File: config.mk
export PLATFORM = ihp-sg13g2
export DESIGN_NAME = axi4_lite_master_read
export DESIGN_NICKNAME = d
export VERILOG_FILES = /design/src/rtl/axi4_lite_pkg.sv /design/src/rtl/axi4_lite_master_read.sv
export SDC_FILE = /design/constraint.sdc
export NUM_CORES = 1
export LEC_CHECK = 0
export CAP_MARGIN = 20
export CORE_AREA = 24 24 324 327
export DETAILED_ROUTE_END_ITERATION = 12
export DIE_AREA = 0 0 348 351
export DONT_BUFFER_PORTS = 1
export PLACE_DENSITY = 0.78
export SYNTH_ARGS = -nofsm -noshare
export SYNTH_HDL_FRONTEND = slang
export SYNTH_SLANG_ARGS = --single-unit
File: constraint.sdc
create_clock -name clk_i -period 1.4 [get_ports clk_i]
set_clock_uncertainty 0.05 [all_clocks]
set_input_delay 0.21 -clock clk_i [delete_from_list [all_inputs] [get_ports clk_i]]
set_output_delay 0.21 -clock clk_i [all_outputs]
set_load 0.05 [all_outputs]
File: src/rtl/axi4_lite_pkg.sv
// rtl/axi4_lite_pkg.sv - shared AXI4-Lite response codes and default widths
package axi4_lite_pkg;

   localparam int AXI_ADDR_WIDTH_DEF = 64;
   localparam int AXI_DATA_WIDTH_DEF = 32;
   localparam int BLOCK_WIDTH_DEF    = 512;

   localparam logic [1:0] AXI_RESP_OKAY   = 2'b00;
   localparam logic [1:0] AXI_RESP_SLVERR = 2'b10;
   localparam logic [1:0] AXI_RESP_DECERR = 2'b11;

endpackage

File: src/rtl/axi4_lite_master_read.sv
// rtl/axi4_lite_master_read.sv - cache-block refill master issuing single-beat AXI4-Lite reads
module axi4_lite_master_read
   import axi4_lite_pkg::*;
#(
   parameter int AXI_ADDR_WIDTH = AXI_ADDR_WIDTH_DEF,
   parameter int AXI_DATA_WIDTH = AXI_DATA_WIDTH_DEF,
   parameter int BLOCK_WIDTH    = BLOCK_WIDTH_DEF
) (
   input  logic                      clk_i,
   input  logic                      arst_i,
   input  logic                      start_read_i,
   input  logic [AXI_ADDR_WIDTH-1:0] addr_i,
   output logic [BLOCK_WIDTH-1:0]    data_block_o,
   output logic                      read_done_o,
   output logic                      read_error_o,
   output logic                      busy_o,
   output logic                      AR_VALID,
   output logic [AXI_ADDR_WIDTH-1:0] AR_ADDR,
   output logic [2:0]                AR_PROT,
   input  logic                      AR_READY,
   input  logic                      R_VALID,
   input  logic [AXI_DATA_WIDTH-1:0] R_DATA,
   input  logic [1:0]                R_RESP,
   output logic                      R_READY
);

   localparam int N          = BLOCK_WIDTH / AXI_DATA_WIDTH;
   localparam int KW         = $clog2(N);
   localparam int BEAT_BYTES = AXI_DATA_WIDTH / 8;
   localparam logic [AXI_ADDR_WIDTH-1:0] BLOCK_MASK = AXI_ADDR_WIDTH'(BLOCK_WIDTH / 8 - 1);

   typedef enum logic [1:0] {ST_IDLE, ST_ADDR, ST_DATA, ST_DONE} state_t;

   state_t                    state_q, state_d;
   logic [KW-1:0]             k_q, k_d;
   logic                      err_q, err_d;
   logic [AXI_ADDR_WIDTH-1:0] ar_addr_q, ar_addr_d;
   logic [BLOCK_WIDTH-1:0]    block_q, block_d;

   always_ff @(posedge clk_i) begin
      if (arst_i) begin
         state_q   <= ST_IDLE;
         k_q       <= '0;
         err_q     <= 1'b0;
         ar_addr_q <= '0;
         block_q   <= '0;
      end else begin
         state_q   <= state_d;
         k_q       <= k_d;
         err_q     <= err_d;
         ar_addr_q <= ar_addr_d;
         block_q   <= block_d;
      end
   end

   // AR_ADDR is a register that steps by one beat after each accepted R beat,
   // so it is already valid in the cycle ADDR is entered.
   always_comb begin
      state_d   = state_q;
      k_d       = k_q;
      err_d     = err_q;
      ar_addr_d = ar_addr_q;
      block_d   = block_q;
      unique case (state_q)
         ST_IDLE: begin
            if (start_read_i) begin
               state_d   = ST_ADDR;
               k_d       = '0;
               err_d     = 1'b0;
               ar_addr_d = addr_i & ~BLOCK_MASK;
            end
         end
         ST_ADDR: begin
            if (AR_READY) begin
               state_d = ST_DATA;
            end
         end
         ST_DATA: begin
            if (R_VALID) begin
               block_d[int'(k_q) * AXI_DATA_WIDTH +: AXI_DATA_WIDTH] = R_DATA;
               err_d = err_q | (R_RESP == AXI_RESP_SLVERR) | (R_RESP == AXI_RESP_DECERR);
               if (k_q == KW'(N - 1)) begin
                  state_d = ST_DONE;
               end else begin
                  k_d       = k_q + KW'(1);
                  ar_addr_d = ar_addr_q + AXI_ADDR_WIDTH'(BEAT_BYTES);
                  state_d   = ST_ADDR;
               end
            end
         end
         ST_DONE: begin
            state_d = ST_IDLE;
         end
         default: begin
            state_d = ST_IDLE;
         end
      endcase
   end

   assign AR_VALID     = (state_q == ST_ADDR);
   assign R_READY      = (state_q == ST_DATA);
   assign busy_o       = (state_q != ST_IDLE);
   assign read_done_o  = (state_q == ST_DONE);
   assign read_error_o = (state_q == ST_DONE) & err_q;
   assign AR_ADDR      = ar_addr_q;
   assign AR_PROT      = 3'b000;
   assign data_block_o = block_q;

endmodule

File: ihp-sg13g2_excerpts/config.mk
# Excerpt of ihp-sg13g2/config.mk
# A value set with ?= is a default, which the design's own settings replace.
export DONT_USE_CELLS += \
sg13g2_lgcp_1 \
sg13g2_sighold \
sg13g2_slgcp_1 \
sg13g2_dfrbp_2
export CORE_MARGIN ?= 17.5
export PLACE_DENSITY ?= 0.65
export MIN_ROUTING_LAYER    ?= Metal2
export MAX_ROUTING_LAYER    ?= Metal5
File: ihp-sg13g2_excerpts/tech.lef
# Excerpt of ihp-sg13g2/lef/sg13g2_tech.lef
LAYER Metal1
  TYPE ROUTING ;
  DIRECTION HORIZONTAL ;
  PITCH 0.42 ;
  WIDTH 0.16 ;
END Metal1
LAYER Metal2
  TYPE ROUTING ;
  DIRECTION VERTICAL ;
  PITCH 0.48 ;
  WIDTH 0.20 ;
END Metal2
LAYER Metal3
  TYPE ROUTING ;
  DIRECTION HORIZONTAL ;
  PITCH 0.42 ;
  WIDTH 0.20 ;
END Metal3
LAYER Metal4
  TYPE ROUTING ;
  DIRECTION VERTICAL ;
  PITCH 0.48 ;
  WIDTH 0.20 ;
END Metal4
LAYER Metal5
  TYPE ROUTING ;
  DIRECTION HORIZONTAL ;
  PITCH 0.42 ;
  WIDTH 0.20 ;
END Metal5
# Excerpt of ihp-sg13g2/lef/sg13g2_stdcell.lef
SITE CoreSite
  CLASS CORE ;
  SIZE 0.48 BY 3.78 ;
END CoreSite
File: ihp-sg13g2_excerpts/setRC.tcl
# Excerpt of ihp-sg13g2/setRC.tcl
# kohm/um and pF/um, for estimates until the routed wires are extracted.
set_layer_rc -layer Metal2 -resistance 2.53519E-03 -capacitance 1.69121E-04
set_layer_rc -layer Metal3 -resistance 1.54329E-03 -capacitance 1.82832E-04
set_layer_rc -layer Metal4 -resistance 6.31424E-04 -capacitance 1.66454E-04
set_layer_rc -layer Metal5 -resistance 6.84051E-04 -capacitance 8.57431E-05
set_wire_rc -signal -resistance 2.07259E-03 -capacitance 1.73072E-04
set_wire_rc -clock -resistance 2.48603E-03 -capacitance 1.44812E-04
File: ihp-sg13g2_excerpts/cells.lib
/* An excerpt, not the whole library; the values are those that the flow read. Cells: for some kinds
   of gate, the type with the most total area after synthesis (run 1). Some cells of the worst setup
   path after synthesis (run 1) are included. Delay tables are given for some arcs of that path, cut
   to the rows and columns near its slews and loads. Further tables are examples, with their first
   few index points only. Other cells, attributes and tables are omitted. */
/* ihp-sg13g2/lib/sg13g2_stdcell_typ_1p20V_25C.lib */
library (sg13g2_stdcell_typ_1p20V_25C) {
  delay_model : table_lookup;
  capacitive_load_unit (1,pf);
  leakage_power_unit : "1pW";
  time_unit : "1ns";
  voltage_unit : "1V";
  input_threshold_pct_fall : 50;
  input_threshold_pct_rise : 50;
  nom_temperature : 25;
  nom_voltage : 1.2;
  output_threshold_pct_fall : 50;
  output_threshold_pct_rise : 50;
  slew_lower_threshold_pct_fall : 20;
  slew_lower_threshold_pct_rise : 20;
  slew_upper_threshold_pct_fall : 80;
  slew_upper_threshold_pct_rise : 80;
  operating_conditions (sg13g2_stdcell_typ_1p20V_25C) {
    process : 1;
    temperature : 25;
    voltage : 1.2;
  }
  power_lut_template (POWER_7x7ds1) {
    variable_1 : input_transition_time;
    variable_2 : total_output_net_capacitance;
  }
  lu_table_template (TIMING_DELAY_7x7ds1) {
    variable_1 : input_net_transition;
    variable_2 : total_output_net_capacitance;
  }
  power_lut_template (passive_POWER_7x1ds1) {
    variable_1 : input_transition_time;
  }
  cell (sg13g2_a21oi_1) {
    area : 9.072;
    cell_leakage_power : 114.477;
    pin (Y) {
      direction : "output";
      function : "!((A1*A2)+B1)";
      max_capacitance : 0.3;
    }
    pin (A1) {
      direction : "input";
      capacitance : 0.00301392;
      rise_capacitance : 0.00298592;
      fall_capacitance : 0.00304192;
    }
    pin (A2) {
      direction : "input";
      capacitance : 0.00304949;
      rise_capacitance : 0.00309582;
      fall_capacitance : 0.00300316;
    }
    pin (B1) {
      direction : "input";
      capacitance : 0.00287829;
      rise_capacitance : 0.0029488;
      fall_capacitance : 0.00280779;
    }
  }
  cell (sg13g2_and2_1) {
    area : 9.072;
    pin (X) {
      direction : "output";
      function : "(A*B)";
      max_capacitance : 0.3;
      timing () {
        related_pin : "B";
        timing_sense : positive_unate;
        timing_type : combinational;
        cell_rise (TIMING_DELAY_7x7ds1) {
          index_1 ("0.0186, 0.0966");
          index_2 ("0.001, 0.0234");
          values ( \
            "0.0708644, 0.139707", \
            "0.101782, 0.171414" \
          );
        }
      }
    }
    pin (A) {
      direction : "input";
      capacitance : 0.00254256;
      rise_capacitance : 0.00254437;
      fall_capacitance : 0.00254074;
    }
    pin (B) {
      direction : "input";
      capacitance : 0.00253612;
      rise_capacitance : 0.0025895;
      fall_capacitance : 0.00248274;
    }
  }
  cell (sg13g2_and4_1) {
    area : 14.5152;
    pin (X) {
      direction : "output";
      function : "(A*B*C*D)";
      max_capacitance : 0.3;
      timing () {
        related_pin : "C";
        timing_sense : positive_unate;
        timing_type : combinational;
        cell_rise (TIMING_DELAY_7x7ds1) {
          index_1 ("0.0186, 0.0966");
          index_2 ("0.001, 0.0234");
          values ( \
            "0.135677, 0.218892", \
            "0.163985, 0.247489" \
          );
        }
      }
    }
    pin (A) {
      direction : "input";
      capacitance : 0.00236977;
      rise_capacitance : 0.0023564;
      fall_capacitance : 0.00238314;
    }
    pin (B) {
      direction : "input";
      capacitance : 0.00249579;
      rise_capacitance : 0.00253026;
      fall_capacitance : 0.00246131;
    }
    pin (C) {
      direction : "input";
      capacitance : 0.00249119;
      rise_capacitance : 0.00253497;
      fall_capacitance : 0.00244741;
    }
    pin (D) {
      direction : "input";
      capacitance : 0.00249915;
      rise_capacitance : 0.00255237;
      fall_capacitance : 0.00244592;
    }
  }
  cell (sg13g2_buf_1) {
    area : 7.2576;
    cell_leakage_power : 110.317;
    pin (X) {
      direction : "output";
      function : "A";
      max_capacitance : 0.3;
    }
    pin (A) {
      direction : "input";
      capacitance : 0.00226339;
      rise_capacitance : 0.00229273;
      fall_capacitance : 0.00223405;
    }
  }
  cell (sg13g2_buf_4) {
    area : 14.5152;
    pin (X) {
      direction : "output";
      function : "A";
      max_capacitance : 1.2;
      timing () {
        related_pin : "A";
        timing_sense : positive_unate;
        timing_type : combinational;
        cell_rise (TIMING_DELAY_7x7ds1) {
          index_1 ("0.0186, 0.0966, 0.174");
          index_2 ("0.001, 0.0936");
          values ( \
            "0.0708627, 0.146472", \
            "0.112562, 0.189354", \
            "0.142069, 0.221334" \
          );
        }
      }
    }
    pin (A) {
      direction : "input";
      capacitance : 0.00370215;
      rise_capacitance : 0.0038592;
      fall_capacitance : 0.00354511;
    }
  }
  cell (sg13g2_buf_8) {
    area : 23.5872;
    pin (X) {
      direction : "output";
      function : "A";
      max_capacitance : 2.4;
      timing () {
        related_pin : "A";
        timing_sense : positive_unate;
        timing_type : combinational;
        cell_rise (TIMING_DELAY_7x7ds1) {
          index_1 ("0.0966, 0.174, 0.3294, 0.6408");
          index_2 ("0.001, 0.1872");
          values ( \
            "0.0936785, 0.167695", \
            "0.118276, 0.194256", \
            "0.153844, 0.234287", \
            "0.202884, 0.292883" \
          );
        }
      }
    }
    pin (A) {
      direction : "input";
      capacitance : 0.00856578;
      rise_capacitance : 0.00870885;
      fall_capacitance : 0.00842272;
    }
  }
  cell (sg13g2_dfrbpq_1) {
    area : 48.9888;
    cell_leakage_power : 510.516;
    pin (Q) {
      direction : "output";
      function : "IQ";
      max_capacitance : 0.3;
      timing () {
        related_pin : "CLK";
        timing_sense : non_unate;
        timing_type : rising_edge;
        cell_rise (TIMING_DELAY_7x7ds1) {
          index_1 ("0.0186, 0.0966");
          index_2 ("0.039, 0.0648");
          values ( \
            "0.264872, 0.336742", \
            "0.303134, 0.374646" \
          );
        }
      }
    }
    pin (CLK) {
      direction : "input";
      capacitance : 0.00276968;
      rise_capacitance : 0.00296935;
      fall_capacitance : 0.00253673;
      internal_power () {
        rise_power (passive_POWER_7x1ds1) {
          index_1 ("0.0186, 0.0966");
          values ( \
            "0.0110468, 0.0106605" \
          );
        }
      }
    }
    pin (D) {
      direction : "input";
      capacitance : 0.00141962;
      rise_capacitance : 0.00140953;
      fall_capacitance : 0.00142972;
    }
    pin (RESET_B) {
      direction : "input";
      capacitance : 0.00508666;
      rise_capacitance : 0.00509659;
      fall_capacitance : 0.00507838;
    }
    ff (IQ,IQN) {
      clear : "RESET_B'";
      clocked_on : "CLK";
      next_state : "D";
    }
  }
  cell (sg13g2_nand2_1) {
    area : 7.2576;
    cell_leakage_power : 81.2456;
    pin (Y) {
      direction : "output";
      function : "!(A*B)";
      max_capacitance : 0.3;
      internal_power () {
        related_pin : "B";
        rise_power (POWER_7x7ds1) {
          index_1 ("0.0186, 0.0966");
          index_2 ("0.001, 0.0234, 0.039");
          values ( \
            "0.00191815, 0.00206323, 0.00203896", \
            "0.00176814, 0.00192937, 0.00193448" \
          );
        }
      }
    }
    pin (A) {
      direction : "input";
      capacitance : 0.00288593;
      rise_capacitance : 0.00292764;
      fall_capacitance : 0.00284422;
    }
    pin (B) {
      direction : "input";
      capacitance : 0.00297812;
      rise_capacitance : 0.00309603;
      fall_capacitance : 0.0028602;
    }
  }
  cell (sg13g2_nand4_1) {
    area : 10.8864;
    pin (Y) {
      direction : "output";
      function : "!(A*B*C*D)";
      max_capacitance : 0.3;
      timing () {
        related_pin : "C";
        timing_sense : negative_unate;
        timing_type : combinational;
        cell_fall (TIMING_DELAY_7x7ds1) {
          index_1 ("0.0186, 0.0966");
          index_2 ("0.001, 0.0234");
          values ( \
            "0.0791897, 0.257114", \
            "0.10484, 0.287102" \
          );
        }
      }
    }
    pin (A) {
      direction : "input";
      capacitance : 0.00287103;
      rise_capacitance : 0.00290247;
      fall_capacitance : 0.00283958;
    }
    pin (B) {
      direction : "input";
      capacitance : 0.00301034;
      rise_capacitance : 0.00310698;
      fall_capacitance : 0.00291369;
    }
    pin (C) {
      direction : "input";
      capacitance : 0.00302907;
      rise_capacitance : 0.00313842;
      fall_capacitance : 0.00291972;
    }
    pin (D) {
      direction : "input";
      capacitance : 0.00299934;
      rise_capacitance : 0.00312127;
      fall_capacitance : 0.00287742;
    }
  }
  cell (sg13g2_o21ai_1) {
    area : 9.072;
    cell_leakage_power : 126.64;
    pin (Y) {
      direction : "output";
      function : "!((A1+A2)*B1)";
      max_capacitance : 0.3;
    }
    pin (A1) {
      direction : "input";
      capacitance : 0.00337155;
      rise_capacitance : 0.00346418;
      fall_capacitance : 0.00327892;
    }
    pin (A2) {
      direction : "input";
      capacitance : 0.0033406;
      rise_capacitance : 0.00352754;
      fall_capacitance : 0.00315366;
    }
    pin (B1) {
      direction : "input";
      capacitance : 0.00320963;
      rise_capacitance : 0.00329962;
      fall_capacitance : 0.00311964;
    }
  }
  cell (sg13g2_or4_1) {
    area : 14.5152;
    pin (X) {
      direction : "output";
      function : "(A+B+C+D)";
      max_capacitance : 0.3;
      timing () {
        related_pin : "B";
        timing_sense : positive_unate;
        timing_type : combinational;
        cell_fall (TIMING_DELAY_7x7ds1) {
          index_1 ("0.0186, 0.0966");
          index_2 ("0.001, 0.0234");
          values ( \
            "0.181325, 0.268258", \
            "0.207851, 0.294941" \
          );
        }
      }
    }
    pin (A) {
      direction : "input";
      capacitance : 0.00258785;
      rise_capacitance : 0.00260102;
      fall_capacitance : 0.00257468;
    }
    pin (B) {
      direction : "input";
      capacitance : 0.00249715;
      rise_capacitance : 0.00253225;
      fall_capacitance : 0.00246206;
    }
    pin (C) {
      direction : "input";
      capacitance : 0.00246439;
      rise_capacitance : 0.00251537;
      fall_capacitance : 0.00241342;
    }
    pin (D) {
      direction : "input";
      capacitance : 0.00238229;
      rise_capacitance : 0.00248657;
      fall_capacitance : 0.00227801;
    }
  }
}
* After elaboration in Yosys (flattened, before gate mapping)
Cells that the tools add are included.
** Storage, ports and cells
- Logic and storage cells :: 47
- Flip-flop bits (word level) :: 583
- Output and inout port bits :: 584
- Input port bits :: 103
- Memories :: 0
- ROM bits :: 0
- Bits in writable memories :: 0
- Latch bits :: 0
** Cells by class
- Shifts and indexed selects :: 2
- Multiply operators :: 0
- Reduce and logical (&&, ||, !) cells :: 7
- Add/sub/neg operators :: 3
- Div/mod/pow operators :: 0
- Magnitude comparators :: 0
- Mux-type cells :: 17
- Equal/unequal tests :: 10
- Bitwise gates (word level) :: 3
** Operators by type and width (count)
- 512-bit bitwise mux :: 1
- 32-bit by 33-bit variable shift with 512-bit output, first input constant :: 1
- 32-bit by 33-bit indexed part select with 512-bit output :: 1
- 64-bit 2-to-1 mux :: 3
- 64-bit one-hot mux with 2 select lines :: 1
- 64-bit by 3-bit adder with 64-bit output, second input constant :: 1
- 9-bit negator with 33-bit output :: 1
- 4-bit 2-to-1 mux :: 3
- 2-bit == test, second input constant :: 4
- 2-bit 2-to-1 mux :: 4
- 2-bit one-hot mux with 4 select lines :: 1
- 4-bit one-hot mux with 2 select lines :: 1
- 2-bit != test, second input constant :: 3
- 3-bit AND reduction :: 2
- 4-bit by 1-bit adder with 4-bit output, second input constant :: 1
- 4-bit == test, second input constant :: 1
- 4-bit AND reduction :: 1
- 2-bit nonzero test :: 2
- 2-bit by 1-bit == test with 1-bit output, second input constant :: 1
- 2-bit logical NOT :: 1
- 1-bit 2-to-1 mux :: 2
- 2-bit by 1-bit != test with 1-bit output, second input constant :: 1
- 1-bit OR :: 2
- 1-bit one-hot mux with 2 select lines :: 1
- other kinds (2) :: 2

* Longest topological paths before layout
Gate-level depths: netlist (run 1).
- Depth in word-level cells :: 5
- Depth in mapped cells :: 11

* Least setup slack after synthesis (run 1)
Ideal clock, no wire load.
- Kind :: register -> register
- Start point :: register ar_addr_q[4], in the netlist AR_ADDR[4]
- End point :: register ar_addr_q[61], in the netlist AR_ADDR[61]
- Path buffers :: 5
- Required time :: 1.231 ns
- Clock period less this slack :: 1.701 ns
- Path slack :: -0.301 ns
- Setup time :: 0.119 ns
- Stages on the path, launching flop included :: 12
- Data arrival time :: 1.532 ns
- Path through :: dfrbpq_1 > buf_8 > and4_1 > buf_2 > and2_1 > buf_4 > nand4_1 > buf_4 > or3_1 > buf_4 > or4_1 > nand3b_1
** On the way
- Cells in the longest elaborated chain, start to end :: 4
** Ends and longest elaborated chain
- from (decl) :: line axi4_lite_master_read.sv:37 : logic [AXI_ADDR_WIDTH-1:0] ar_addr_q, ar_addr_d;
- from (signal assigned) :: line axi4_lite_master_read.sv:51 : ar_addr_q <= ar_addr_d;
- 64-bit by 3-bit adder with 64-bit output :: line axi4_lite_master_read.sv:86 : ar_addr_d = ar_addr_q + AXI_ADDR_WIDTH'(BEAT_BYTES);
- 64-bit 2-to-1 mux :: line axi4_lite_master_read.sv:82 : if (k_q == KW'(N - 1)) begin
- 64-bit 2-to-1 mux :: line axi4_lite_master_read.sv:79 : if (R_VALID) begin
- 64-bit one-hot mux with 2 select lines :: line axi4_lite_master_read.sv:64 : unique case (state_q)
No other way between the ends. The select of a mux whose other input is x is not followed.
A chain may end at the register's enable or synchronous reset.

* Worst setup path in the final report (run 1)
- Start point :: register ar_addr_q[8], in the netlist AR_ADDR[8]
- End point :: register ar_addr_q[48], in the netlist AR_ADDR[48]
Same word-level chain as after synthesis.

* Cells and area after synthesis (run 1), for the excerpt's cell types
** Instances and area
- dfrbpq_1 :: count 581, area 28462.5 µm²
- nand2_1 :: count 928, area 6735.1 µm²
- a21oi_1 :: count 563, area 5107.5 µm²
- buf_1 :: count 224, area 1625.7 µm²
- buf_4 :: count 40, area 580.6 µm²
- o21ai_1 :: count 60, area 544.3 µm²
- buf_8 :: count 15, area 353.8 µm²
- nand4_1 :: count 25, area 272.2 µm²
- and2_1 :: count 22, area 199.6 µm²
- and4_1 :: count 13, area 188.7 µm²
- or4_1 :: count 4, area 58.1 µm²
- types not in the excerpt (27) :: count 598, area 5799.9 µm²
- total :: count 3073, area 49927.9 µm²

* Cell delays on the worst setup path before layout (run 1)
Ideal clock, no wire load.
** Start of the path
- Kind :: register -> register
- Clock arrival at the launching flip-flop :: 0.0000 ns
** Arcs
- dfrbpq_1 :: arc CLK -> Q, edges rise -> rise, input transition 0.0000 ns, fanout 2, load 0.0587 pF, arc delay 0.3107 ns
- buf_8 :: arc A -> X, edges rise -> rise, input transition 0.2446 ns, fanout 6, load 0.0172 pF, arc delay 0.1412 ns
- and4_1 :: arc C -> X, edges rise -> rise, input transition 0.0330 ns, fanout 1, load 0.0027 pF, arc delay 0.1471 ns
- buf_2 :: arc A -> X, edges rise -> rise, input transition 0.0401 ns, fanout 5, load 0.0149 pF, arc delay 0.0877 ns
- and2_1 :: arc B -> X, edges rise -> rise, input transition 0.0427 ns, fanout 1, load 0.0039 pF, arc delay 0.0892 ns
- buf_4 :: arc A -> X, edges rise -> rise, input transition 0.0308 ns, fanout 4, load 0.0129 pF, arc delay 0.0871 ns
- nand4_1 :: arc C -> Y, edges rise -> fall, input transition 0.0309 ns, fanout 1, load 0.0036 pF, arc delay 0.1035 ns
- buf_4 :: arc A -> X, edges fall -> fall, input transition 0.0955 ns, fanout 7, load 0.0252 pF, arc delay 0.1163 ns
- or3_1 :: arc C -> X, edges fall -> fall, input transition 0.0362 ns, fanout 1, load 0.0036 pF, arc delay 0.1276 ns
- buf_4 :: arc A -> X, edges fall -> fall, input transition 0.0360 ns, fanout 6, load 0.0225 pF, arc delay 0.0858 ns
- or4_1 :: arc B -> X, edges fall -> fall, input transition 0.0326 ns, fanout 1, load 0.0029 pF, arc delay 0.1933 ns
- nand3b_1 :: arc C -> Y, edges fall -> rise, input transition 0.0418 ns, fanout 1, load 0.0014 pF, arc delay 0.0419 ns
** At the end point
- Data arrival time :: 1.5316 ns
- Required time :: 1.2306 ns
- Path slack :: -0.3010 ns

==> results.yml, run 1 <==
global_route:
  grt_pass1_wl_microns: 202700
  overflow: 0
  antenna_found_initial: 3
  grt_pass1_vias: 22990
  grt_usage_pct: 15.01
  grt_start_max_net_pins: 567
synthesis:
  yosysTopAreaCell: "dfrbpq_1"
  yosys_warnings: 1
  yosysTopAreaCellShare_pct: 57.01
  ys_seq_area_share_pct: 57.01
  ys_types: 38
  ys_ff_latch: 581
  syn_inst: 3073
  synthTopCellsByArea: "dfrbpq_1 57%, nand2_1 13%, a21oi_1 10%"
  netlist_area_sq_um: 49930
  syn_avg_cell_area_sq_um: 16.25
detailed_routing:
  drt-initial-drc-count: 2274
  drt-metal2-wl_microns: 68810
  vias: 25280
  wirelength_microns: 157500
  wl_metal4_microns: 8117
  drc: 0
  routedWlPerCell_microns: 39.29
  viasPerCell: 6.305
  ant_nets: 0
  dr.pass1.iters: 5
  wl_metal3_microns: 78110
die:
  die_y_microns: 351
  fp.dieW_microns: 348
  rows: 79
  nWellTaps: 0
  initial_core_util_pct: 55.73
  die_area_sq_um: 122100
  io_pins: 687
  fp.coreArea_sq_um: 89590
min_path:
  hold_class: "input pin to flop"
  min_from: "arst_i"
finish:
  drive_gt1_share_pct: 11.75
  nNetsFinal: 4098
  syn_to_final_growth_pct: 26.74
  final_cell_area_sq_um: 63280
power_and_ir_drop:
  finalPower_mw: 39.86
  p_per_area_nw_per_um2: 629.9
  leakage_nw: 2106
  ir_drop_uv: 11260
worst_setup_path:
  cpMaxStageDelayCell: "dfrbpq_2"
  crit_arrival_ps: 1680
  startpoint: "AR_ADDR[8]"
  cp.buffers_inverters: 3
  worstSetupStartpointType: "flop"
  reg2reg_from: "AR_ADDR[8]"
  end_kind: "flop"
  cpPeakStageDelay_ps: 200
  path_cells: "nand4_1, buf_2, nor4_2, buf_2, nand3b_1, buf_1, nor2_2, nand3_1, nand4_1"
  cp.required_ps: 1550
  critPathKind: "flop to flop"
  crit_family: "simple AND/OR/NAND/NOR gates"
  cp_max_fo: 4
placement:
  gp_congestion: 0.6300
  hpwl_microns: 105500
  dpl-instance-area_sq_um: 55600
  numPortBuffers: 0
sta:
  relSlewSlack_pct: 72.00
  setup_violations: 46
  rsz0062_at_grt: "true"
  drv_slew: 0
  period_share_pct: 109.3
  tightest_slew_ps: 702.1
  tns_ps: -1989
  timing.fmax_mhz: 653.7
  hold_ws_ps: -64.78
  min_period_ps: 1530
  worst_slack_ps: -129.7
  finalHoldViolations: 50
  drv_fanout: 1
run:
  maxCapViolCount: 0
cts:
  tritoncts: "done"
  cts-buffers-inserted: 90
  cts.sinks: 581
  cts.clk_slew.worst_paths_ps: 30
  htree_levels: 4
  clock_latency_ps: 330
  clock-root-buffer: "buf_16"
  cts.path.max_buffers: 3
status:
  status: "finished with violations"
  violations: "hold timing, fanout limit, setup timing"
what timing repair did:
item | in CTS | in global routing
hold buffers | 80 | 1
resized for setup | 23 | 159
endpoints found under the setup margin | 202 | 406
endpoints found under the hold margin | 527 | 2
setup buffers | 22 | 40
pin swaps | 22 | 71
cell usage in the layout (no fill, tap or decap), drive strengths merged, types with 18 or more instances in the layout:
cell | netlist | layout
nor2 | 71 | 71
dlygate4sd3 | 0 | 81
a21oi | 564 | 564
nand3 | 203 | 203
nand2b | 20 | 20
nor3 | 33 | 33
dfrbpq | 581 | 581
tiehi | 1 | 581
and2 | 22 | 22
a22oi | 19 | 19
inv | 18 | 18
buf | 394 | 657
nand2 | 929 | 929
o21ai | 60 | 60
nand4 | 25 | 25
sequential cells by signal, indices dropped and copies added, names as in the netlist:
signal / cells
AR_ADDR: 62
k_q: 4
data_block_o: 512
err_q: 1
state_q: 2
layout make-up:
cell class	instances	area, sq um
Tie cell	586	4253
Multi-Input combinational cell	2078	18000
Inverter	18	128.8
Antenna cell	8	43.55
Clock buffer	98	4424
Sequential cell	581	28500
Timing Repair Buffer	640	7929
Fill cell	3829	26310
final timing paths:
check	end	slack, ps	cells past startpoint
setup / recovery	AR_ADDR[48]	-130	9
hold / removal	data_block_o[70]	-60	1
setup reg to reg	AR_ADDR[48]	-130	9
hold reg to reg	err_q	250	2
cell families (layout without fill, tap and decap cells):
| family | count (synthesis) | count (layout) | share of synthesized area, % |
|---|---|---|---|
| and+or+nand+nor | 1394 | 1394 | 22.50 |
| buffers and inverters | 412 | 756 | 7.490 |
| AOI/OAI and AO/OA | 673 | 673 | 12.58 |
| muxes | 11 | 11 | 0.3997 |
| other | 2 | 594 | 0.02907 |
| DFF | 581 | 581 | 57.01 |
report_power, final:
group	internal [mW]	switching [mW]
Sequential	22.7	0.110
Combinational	0.497	1.25
Clock	10.1	5.18
Total	33.3	6.54
Yosys cell counts:
| master | number |
|---|---|
| nand2_1 | 928 |
| dfrbpq_1 | 581 |
| a21oi_1 | 563 |
| buf_1 | 224 |
| nand3_1 | 203 |
| buf_2 | 114 |
| nor2_1 | 69 |
| o21ai_1 | 60 |
| buf_4 | 40 |
| nor3_1 | 30 |
| nand4_1 | 25 |
| and2_1 | 22 |
| a22oi_1 | 19 |
| nand2b_1 | 19 |
| inv_1 | 17 |
| a21o_1 | 16 |
| or2_1 | 16 |
| buf_8 | 15 |
| a221oi_1 | 14 |
| and3_1 | 14 |
| and4_1 | 13 |
| mux2_1 | 11 |
| nor4_1 | 10 |
| or3_1 | 10 |
| nand3b_1 | 8 |
| nor2b_1 | 8 |
| nor4_2 | 7 |
| or4_1 | 4 |
| nor3_2 | 3 |
| nor2_2 | 2 |
| a21oi_2 | 1 |
| buf_16 | 1 |
| inv_2 | 1 |
| nand2_2 | 1 |
| nand2b_2 | 1 |
| or2_2 | 1 |
| tiehi | 1 |
| tielo | 1 |
through the flow:
stage                     utilization (%)  hold WS (ps)  std cells  worst slack (ps)
after detailed placement            62.07         252.5       3706            -219.9
final                               70.63        -64.78       4009            -129.7
after floorplan                         -         213.4       3657            -203.1
after global placement              62.05         235.8       3704            -44.69
after global routing                70.59        -10.13       4001            -223.3
after CTS                           68.75         1.172       3904            -106.4
worst reg2reg max path, stage delays in order (launching register included):
cell      delay, ps
dfrbpq_2        200
nand4_1         180
buf_2           140
nor4_2          150
buf_2           140
nand3b_1        150
buf_1           120
nor2_2           80
nand3_1         120
nand4_1          90
routing by layer:
metal,vias up,global-route usage (%),share of wire [%]
Metal3,1234,27.05,50
Metal1,11900,-,-
Metal5,-,0.05004,1.6
Metal2,12040,33.15,44
Metal4,98,0.3480,5.2
Note: power is estimated with default switching activity, not from simulation.
==> run 2, diff against run 1 <==
ABC_AREA = 1   (was not set)
CORE_AREA = 24 24 314 317   (was 24 24 324 327)
DIE_AREA = 0 0 338 341   (was 0 0 348 351)
==> results.yml, run 2 <==
status:
  status: "finished with violations"
  violations: "hold timing, fanout limit, setup timing"
worst_setup_path:
  end_kind: "flop"
  crit_arrival_ps: 2670
  startpoint: "AR_ADDR[2]"
  critPathKind: "flop to flop"
  r2r_cells: 18
  worstSetupStartpointType: "flop"
  reg2reg_from: "AR_ADDR[2]"
  r2r_setup_slack_ps: -1110
  cp_max_fo: 3
  r2r_end: "AR_ADDR[60]"
  cp.required_ps: 1560
cts:
  cts-buffers-inserted: 90
  htree_levels: 4
  tritoncts: "done"
  cts.sinks: 581
  clock_latency_ps: 330
  cts.path.max_buffers: 3
  cts.clk_slew.worst_paths_ps: 30
  clock-root-buffer: "buf_16"
sta:
  worst_slack_ps: -1113
  hold_ws_ps: -101.2
  tns_ps: -114160
  period_share_pct: 179.5
  drv_slew: 0
  setup_violations: 449
  min_period_ps: 2513
  timing.fmax_mhz: 398.0
  finalHoldViolations: 86
  drv_fanout: 1
  tightest_slew_ps: 451.4
  relSlewSlack_pct: 82.00
  rsz0062_at_grt: "true"
power_and_ir_drop:
  leakage_nw: 1685
  finalPower_mw: 41.41
  p_per_area_nw_per_um2: 603.3
  ir_drop_uv: 17050
finish:
  nNetsFinal: 4079
  drive_gt1_share_pct: 18.53
  final_cells: 4004
  final_cell_mix: "581 x tiehi, 574 x dfrbpq_1, 553 x o21ai_1"
  syn_to_final_growth_pct: 47.53
  final_common_cell: "tiehi"
  largest_register_ff_count: 512
detailed_routing:
  drt-initial-drc-count: 3394
  routedWlPerCell_microns: 44.24
  drt-metal2-wl_microns: 83270
  viasPerCell: 7.022
  ant_nets: 0
  wirelength_microns: 177100
  dr.pass1.iters: 5
  wl_metal3_microns: 68460
  drc: 0
  vias: 28120
  wl_metal4_microns: 24690
global_route:
  antenna_found_initial: 4
  grt_pass1_wl_microns: 213200
  overflow: 0
  grt_start_max_net_pins: 89
  grt_pass1_vias: 23920
  grt_usage_pct: 16.68
synthesis:
  ys_seq_area_share_pct: 61.18
  yosysTopAreaCellShare_pct: 61.18
  syn_inst: 2722
  ys_ff_latch: 581
  yosysTopAreaCell: "dfrbpq_1"
  synthTopCellsByArea: "dfrbpq_1 61%, a21oi_1 11%, o21ai_1 11%"
  netlist_area_sq_um: 46520
  syn_avg_cell_area_sq_um: 17.09
  synth_most_common_cell: "a21oi_1"
  netlist_top_cells_count: "586 x a21oi_1, 581 x dfrbpq_1, 553 x o21ai_1"
  yosys_warnings: 1
  ys_types: 35
  ys.flop_type: "dfrbpq_1"
min_path:
  min_from: "arst_i"
  hold_class: "input pin to flop"
  hold_depth: 1
  worstHoldEndpoint: "AR_ADDR[18]"
run:
  maxCapViolCount: 0
die:
  fp.coreArea_sq_um: 83290
  fp.dieW_microns: 338
  nWellTaps: 0
  io_pins: 687
  rows: 76
  die_y_microns: 341
  die_area_sq_um: 115300
  initial_core_util_pct: 55.86
placement:
  place_inst: 3639
  numPortBuffers: 0
  hpwl_microns: 109000
  gp_congestion: 0.6190
[run 2: cell count changes in the layout (fill, tap and decap cells not counted), moves of 35 or more]
cell	before	now
nand2_1	911	122
o21ai_1	60	553
inv_1	16	240
nand3_1	203	27
buf_1	285	432
buf_16	107	234
a21oi_2	6	72
nor2_2	19	69
dlygate4sd3_1	81	36
a21oi_1	558	516
buf_8	102	137
nor3_2	10	45
[run 2: timing repair]
item | in CTS | in global routing
setup endpoints to repair | 468 | 578
hold endpoints to repair | 196 | 84
resized for setup | 195 | 553
hold buffers | 35 | 1
setup buffers | 172 | 161
pin swaps | 28 | 111
[run 2: report_power, final]
part	switching, mW	internal (mW)	total [mW]
sequential	0.251	22.9	23.1
clock	5.39	10.1	15.5
combinational	1.96	0.833	2.79
total	7.60	33.8	41.4
[run 2: final cells by class]
| class | instances | area (sq um) |
|---|---|---|
| timing repair buffer | 852 | 14230 |
| inverter | 273 | 1678 |
| tie | 586 | 4253 |
| fill | 2498 | 14650 |
| sequential | 581 | 28480 |
| multi-input combinational | 1592 | 15460 |
| antenna | 22 | 119.8 |
| clock buffer | 98 | 4424 |
[run 2: layer usage]
layer	part of all wire, %	global-route usage (%)	up-vias
Metal1	-	-	11630
Metal2	47	41.72	13790
Metal3	39	24.15	2630
Metal4	14	2.781	71
Metal5	0.39	0.01494	-
[run 2: critical path: stages (launching register included)]
cell	delay, ps
dfrbpq_2	210
buf_2	100
nand2_2	90
nor3_2	160
buf_1	110
nand4_1	140
nor3_2	130
nand4_1	180
nor3_2	170
nand3_1	170
nor3_2	170
nand3_1	160
buf_2	130
nor3_2	100
nand3_1	130
nand2_2	70
nand2_2	50
nand2_2	40
a21oi_2	40
[run 2: how the worst max path moves through the flow]
| stage | to | slack (ps) | depth (start not counted) |
|---|---|---|---|
| global route | AR_ADDR[62] | -1210 | 17 |
| finish | AR_ADDR[60] | -1110 | 18 |
| CTS | AR_ADDR[63] | -720 | 16 |
| detailed placement | AR_ADDR[63] | -780 | 16 |
| global placement | AR_ADDR[61] | -710 | 16 |
| floorplan | AR_ADDR[60] | -750 | 16 |
[run 2: cells by family (layout without fill, tap and decap cells)]
group / Yosys count / in the layout / share of synthesized area (%)
xor gates and xnor gates: 33 / 33 / 1.030
and+or+nand+nor: 373 / 373 / 6.634
DFF: 581 / 581 / 61.18
other: 2 / 608 / 0.03120
buffers and inverters: 547 / 1223 / 7.613
AOI/OAI and AO/OA: 1186 / 1186 / 23.52
[run 2: per-stage QoR]
stage                     util (%)  hold slack [ps]  worst slack (ps)  cell area, sq um
after global routing         82.39           -138.6             -1209             68620
after CTS                    75.60           -129.0            -724.9             62970
final                        82.41           -101.2             -1113             68640
after detailed placement     66.46            243.7            -784.3             55350
after global placement       66.41            247.8            -706.8             55310
after floorplan                  -            224.7            -754.9             51040
==> run 3, diff against run 2 <==
CELL_PAD_IN_SITES_DETAIL_PLACEMENT = 0   (was not set)
CELL_PAD_IN_SITES_GLOBAL_PLACEMENT = 1   (was not set)
CORE_AREA = 24 24 351 354   (was 24 24 314 317)
DIE_AREA = 0 0 375 378   (was 0 0 338 341)
PLACE_DENSITY = not set   (was 0.78)
PLACE_DENSITY_LB_ADDON = 0.1   (was not set)
==> results.yml, run 3 (synthesized netlist as in run 2, its figures left out) <==
worst_setup_path:
  crit_arrival_ps: 2520
  end_kind: "flop"
  worstSetupStartpointType: "flop"
  cp_max_fo: 3
  cp_common_cell: "nand3_1"
  cp.required_ps: 1570
  cpPeakStageDelay_ps: 200
  path_cells: "nand3_1, buf_1, nor3_2, nand4_1, buf_1, nor3_2, nand4_1, buf_2, nor2_2, nand3_1, buf_4, nor3_2, nand3_1, buf_2, nor2_2, inv_2, o21ai_1, nand3_1, nand2b_1, a21oi_1"
  critPathKind: "flop to flop"
  cpMaxStageDelayCell: "dfrbpq_2"
detailed_routing:
  drt-metal2-wl_microns: 74390
  wirelength_microns: 152300
  ant_nets: 0
  routedWlPerCell_microns: 38.23
  wl_metal3_microns: 71910
  drt-initial-drc-count: 1569
  wl_metal4_microns: 5668
  dr.pass1.iters: 4
  vias: 23740
  drc: 0
  viasPerCell: 5.960
cts:
  clock-root-buffer: "buf_16"
  clock_latency_ps: 340
  cts.path.max_buffers: 3
  tritoncts: "done"
  cts.sinks: 581
  cts.clk_slew.worst_paths_ps: 30
  cts-buffers-inserted: 90
  htree_levels: 4
finish:
  final_common_cell: "tiehi"
  drive_gt1_share_pct: 16.40
  final_cell_area_sq_um: 66920
  final_cell_mix: "581 x tiehi, 573 x dfrbpq_1, 553 x o21ai_1, 553 x a21oi_1, 436 x buf_1"
  multi_input_area_sq_um: 15060
  syn_to_final_growth_pct: 43.83
  nNetsFinal: 4066
  seq_area_sq_um: 28480
  largest_register_ff_count: 512
  fill_cells: 5234
status:
  status: "finished with violations"
  violations: "hold timing, fanout limit, setup timing"
sta:
  rsz0062_at_grt: "true"
  relSlewSlack_pct: 84.53
  drv_fanout: 1
  min_period_ps: 2352
  hold_ws_ps: -109.8
  drv_slew: 0
  tightest_slew_ps: 387.9
  timing.fmax_mhz: 425.1
  finalHoldViolations: 86
  worst_slack_ps: -952.3
  period_share_pct: 168.0
  setup_violations: 348
die:
  initial_core_util_pct: 43.78
  fp.coreArea_sq_um: 106300
  rows: 86
  die_y_microns: 378
  nWellTaps: 0
  fp.dieW_microns: 375
  die_area_sq_um: 141800
  io_pins: 687
power_and_ir_drop:
  leakage_nw: 3019
  ir_drop_uv: 20170
  p_per_area_nw_per_um2: 612.9
  finalPower_mw: 41.01
global_route:
  grt_usage_pct: 13.49
  grt_pass1_wl_microns: 208900
  grt_start_max_net_pins: 89
  antenna_found_initial: 5
  grt_pass1_vias: 22930
  overflow: 0
min_path:
  hold_class: "input pin to flop"
placement:
  dpl-instance-area_sq_um: 55730
  hpwl_microns: 118600
  gp_congestion: 0.6303
  numPortBuffers: 0
run:
  maxCapViolCount: 0
-- run 3: power breakdown --
part / switching, mW / internal (mW)
clock: 5.26 / 10.1
sequential: 0.230 / 22.9
combinational: 1.79 / 0.753
total: 7.28 / 33.7
-- run 3: worst paths after layout --
| kind | depth (start not counted) | startpoint | slack, ps | endpoint |
|---|---|---|---|---|
| max reg2reg | 20 | AR_ADDR[2] | -950 | AR_ADDR[57] |
| min reg2reg | 2 | err_q | 280 | err_q |
| max | 20 | AR_ADDR[2] | -950 | AR_ADDR[57] |
| min | 1 | arst_i | -110 | AR_ADDR[7] |
-- run 3: cell type report --
cell class	count	area share [%]
flip-flops and latches	581	42.55
multi-input cells	1592	22.50
repair buffers	839	19.37
clock buffers	98	6.610
tie cells	586	6.355
inverters	273	2.494
diodes	14	0.1139
-- run 3: through the flow --
step | cells | worst slack (ps) | util [%] | setup TNS (ps)
final | 3983 | -952.3 | 62.98 | -70820
after global routing | 3983 | -1133 | 62.98 | -100840
after CTS | 3943 | -803.1 | 60.94 | -53990
after detailed placement | 3665 | -834.6 | 52.44 | -60660
after global placement | 3659 | -800.2 | 52.40 | -46130
after floorplan | 3306 | -754.9 | - | -22150
-- run 3: metal layers --
layer   vias up  global-route usage (%)  part of all wire, %
Metal1    11590                       -                    -
Metal4       10                  0.4600                  3.7
Metal5        -                 0.09286                 0.21
Metal2    11460                   31.17                   49
Metal3      681                   23.04                   47
-- run 3: critical path: cells and delay by family (launching register included) --
| kind | cells | cell delay (ps) |
|---|---|---|
| AOI/OAI and AO/OA | 2 | 140 |
| and+or+nand+nor | 12 | 1240 |
| DFF | 1 | 200 |
| buffers and inverters | 6 | 600 |
-- run 3: repair_timing --
action                                  4_1_cts  5_1_grt
hold buffers                                 39        4
gates resized for setup                     310      236
pin swaps                                    53       77
setup buffers                               164       73
endpoints found under the hold margin       212      107
endpoints found under the setup margin      395      505
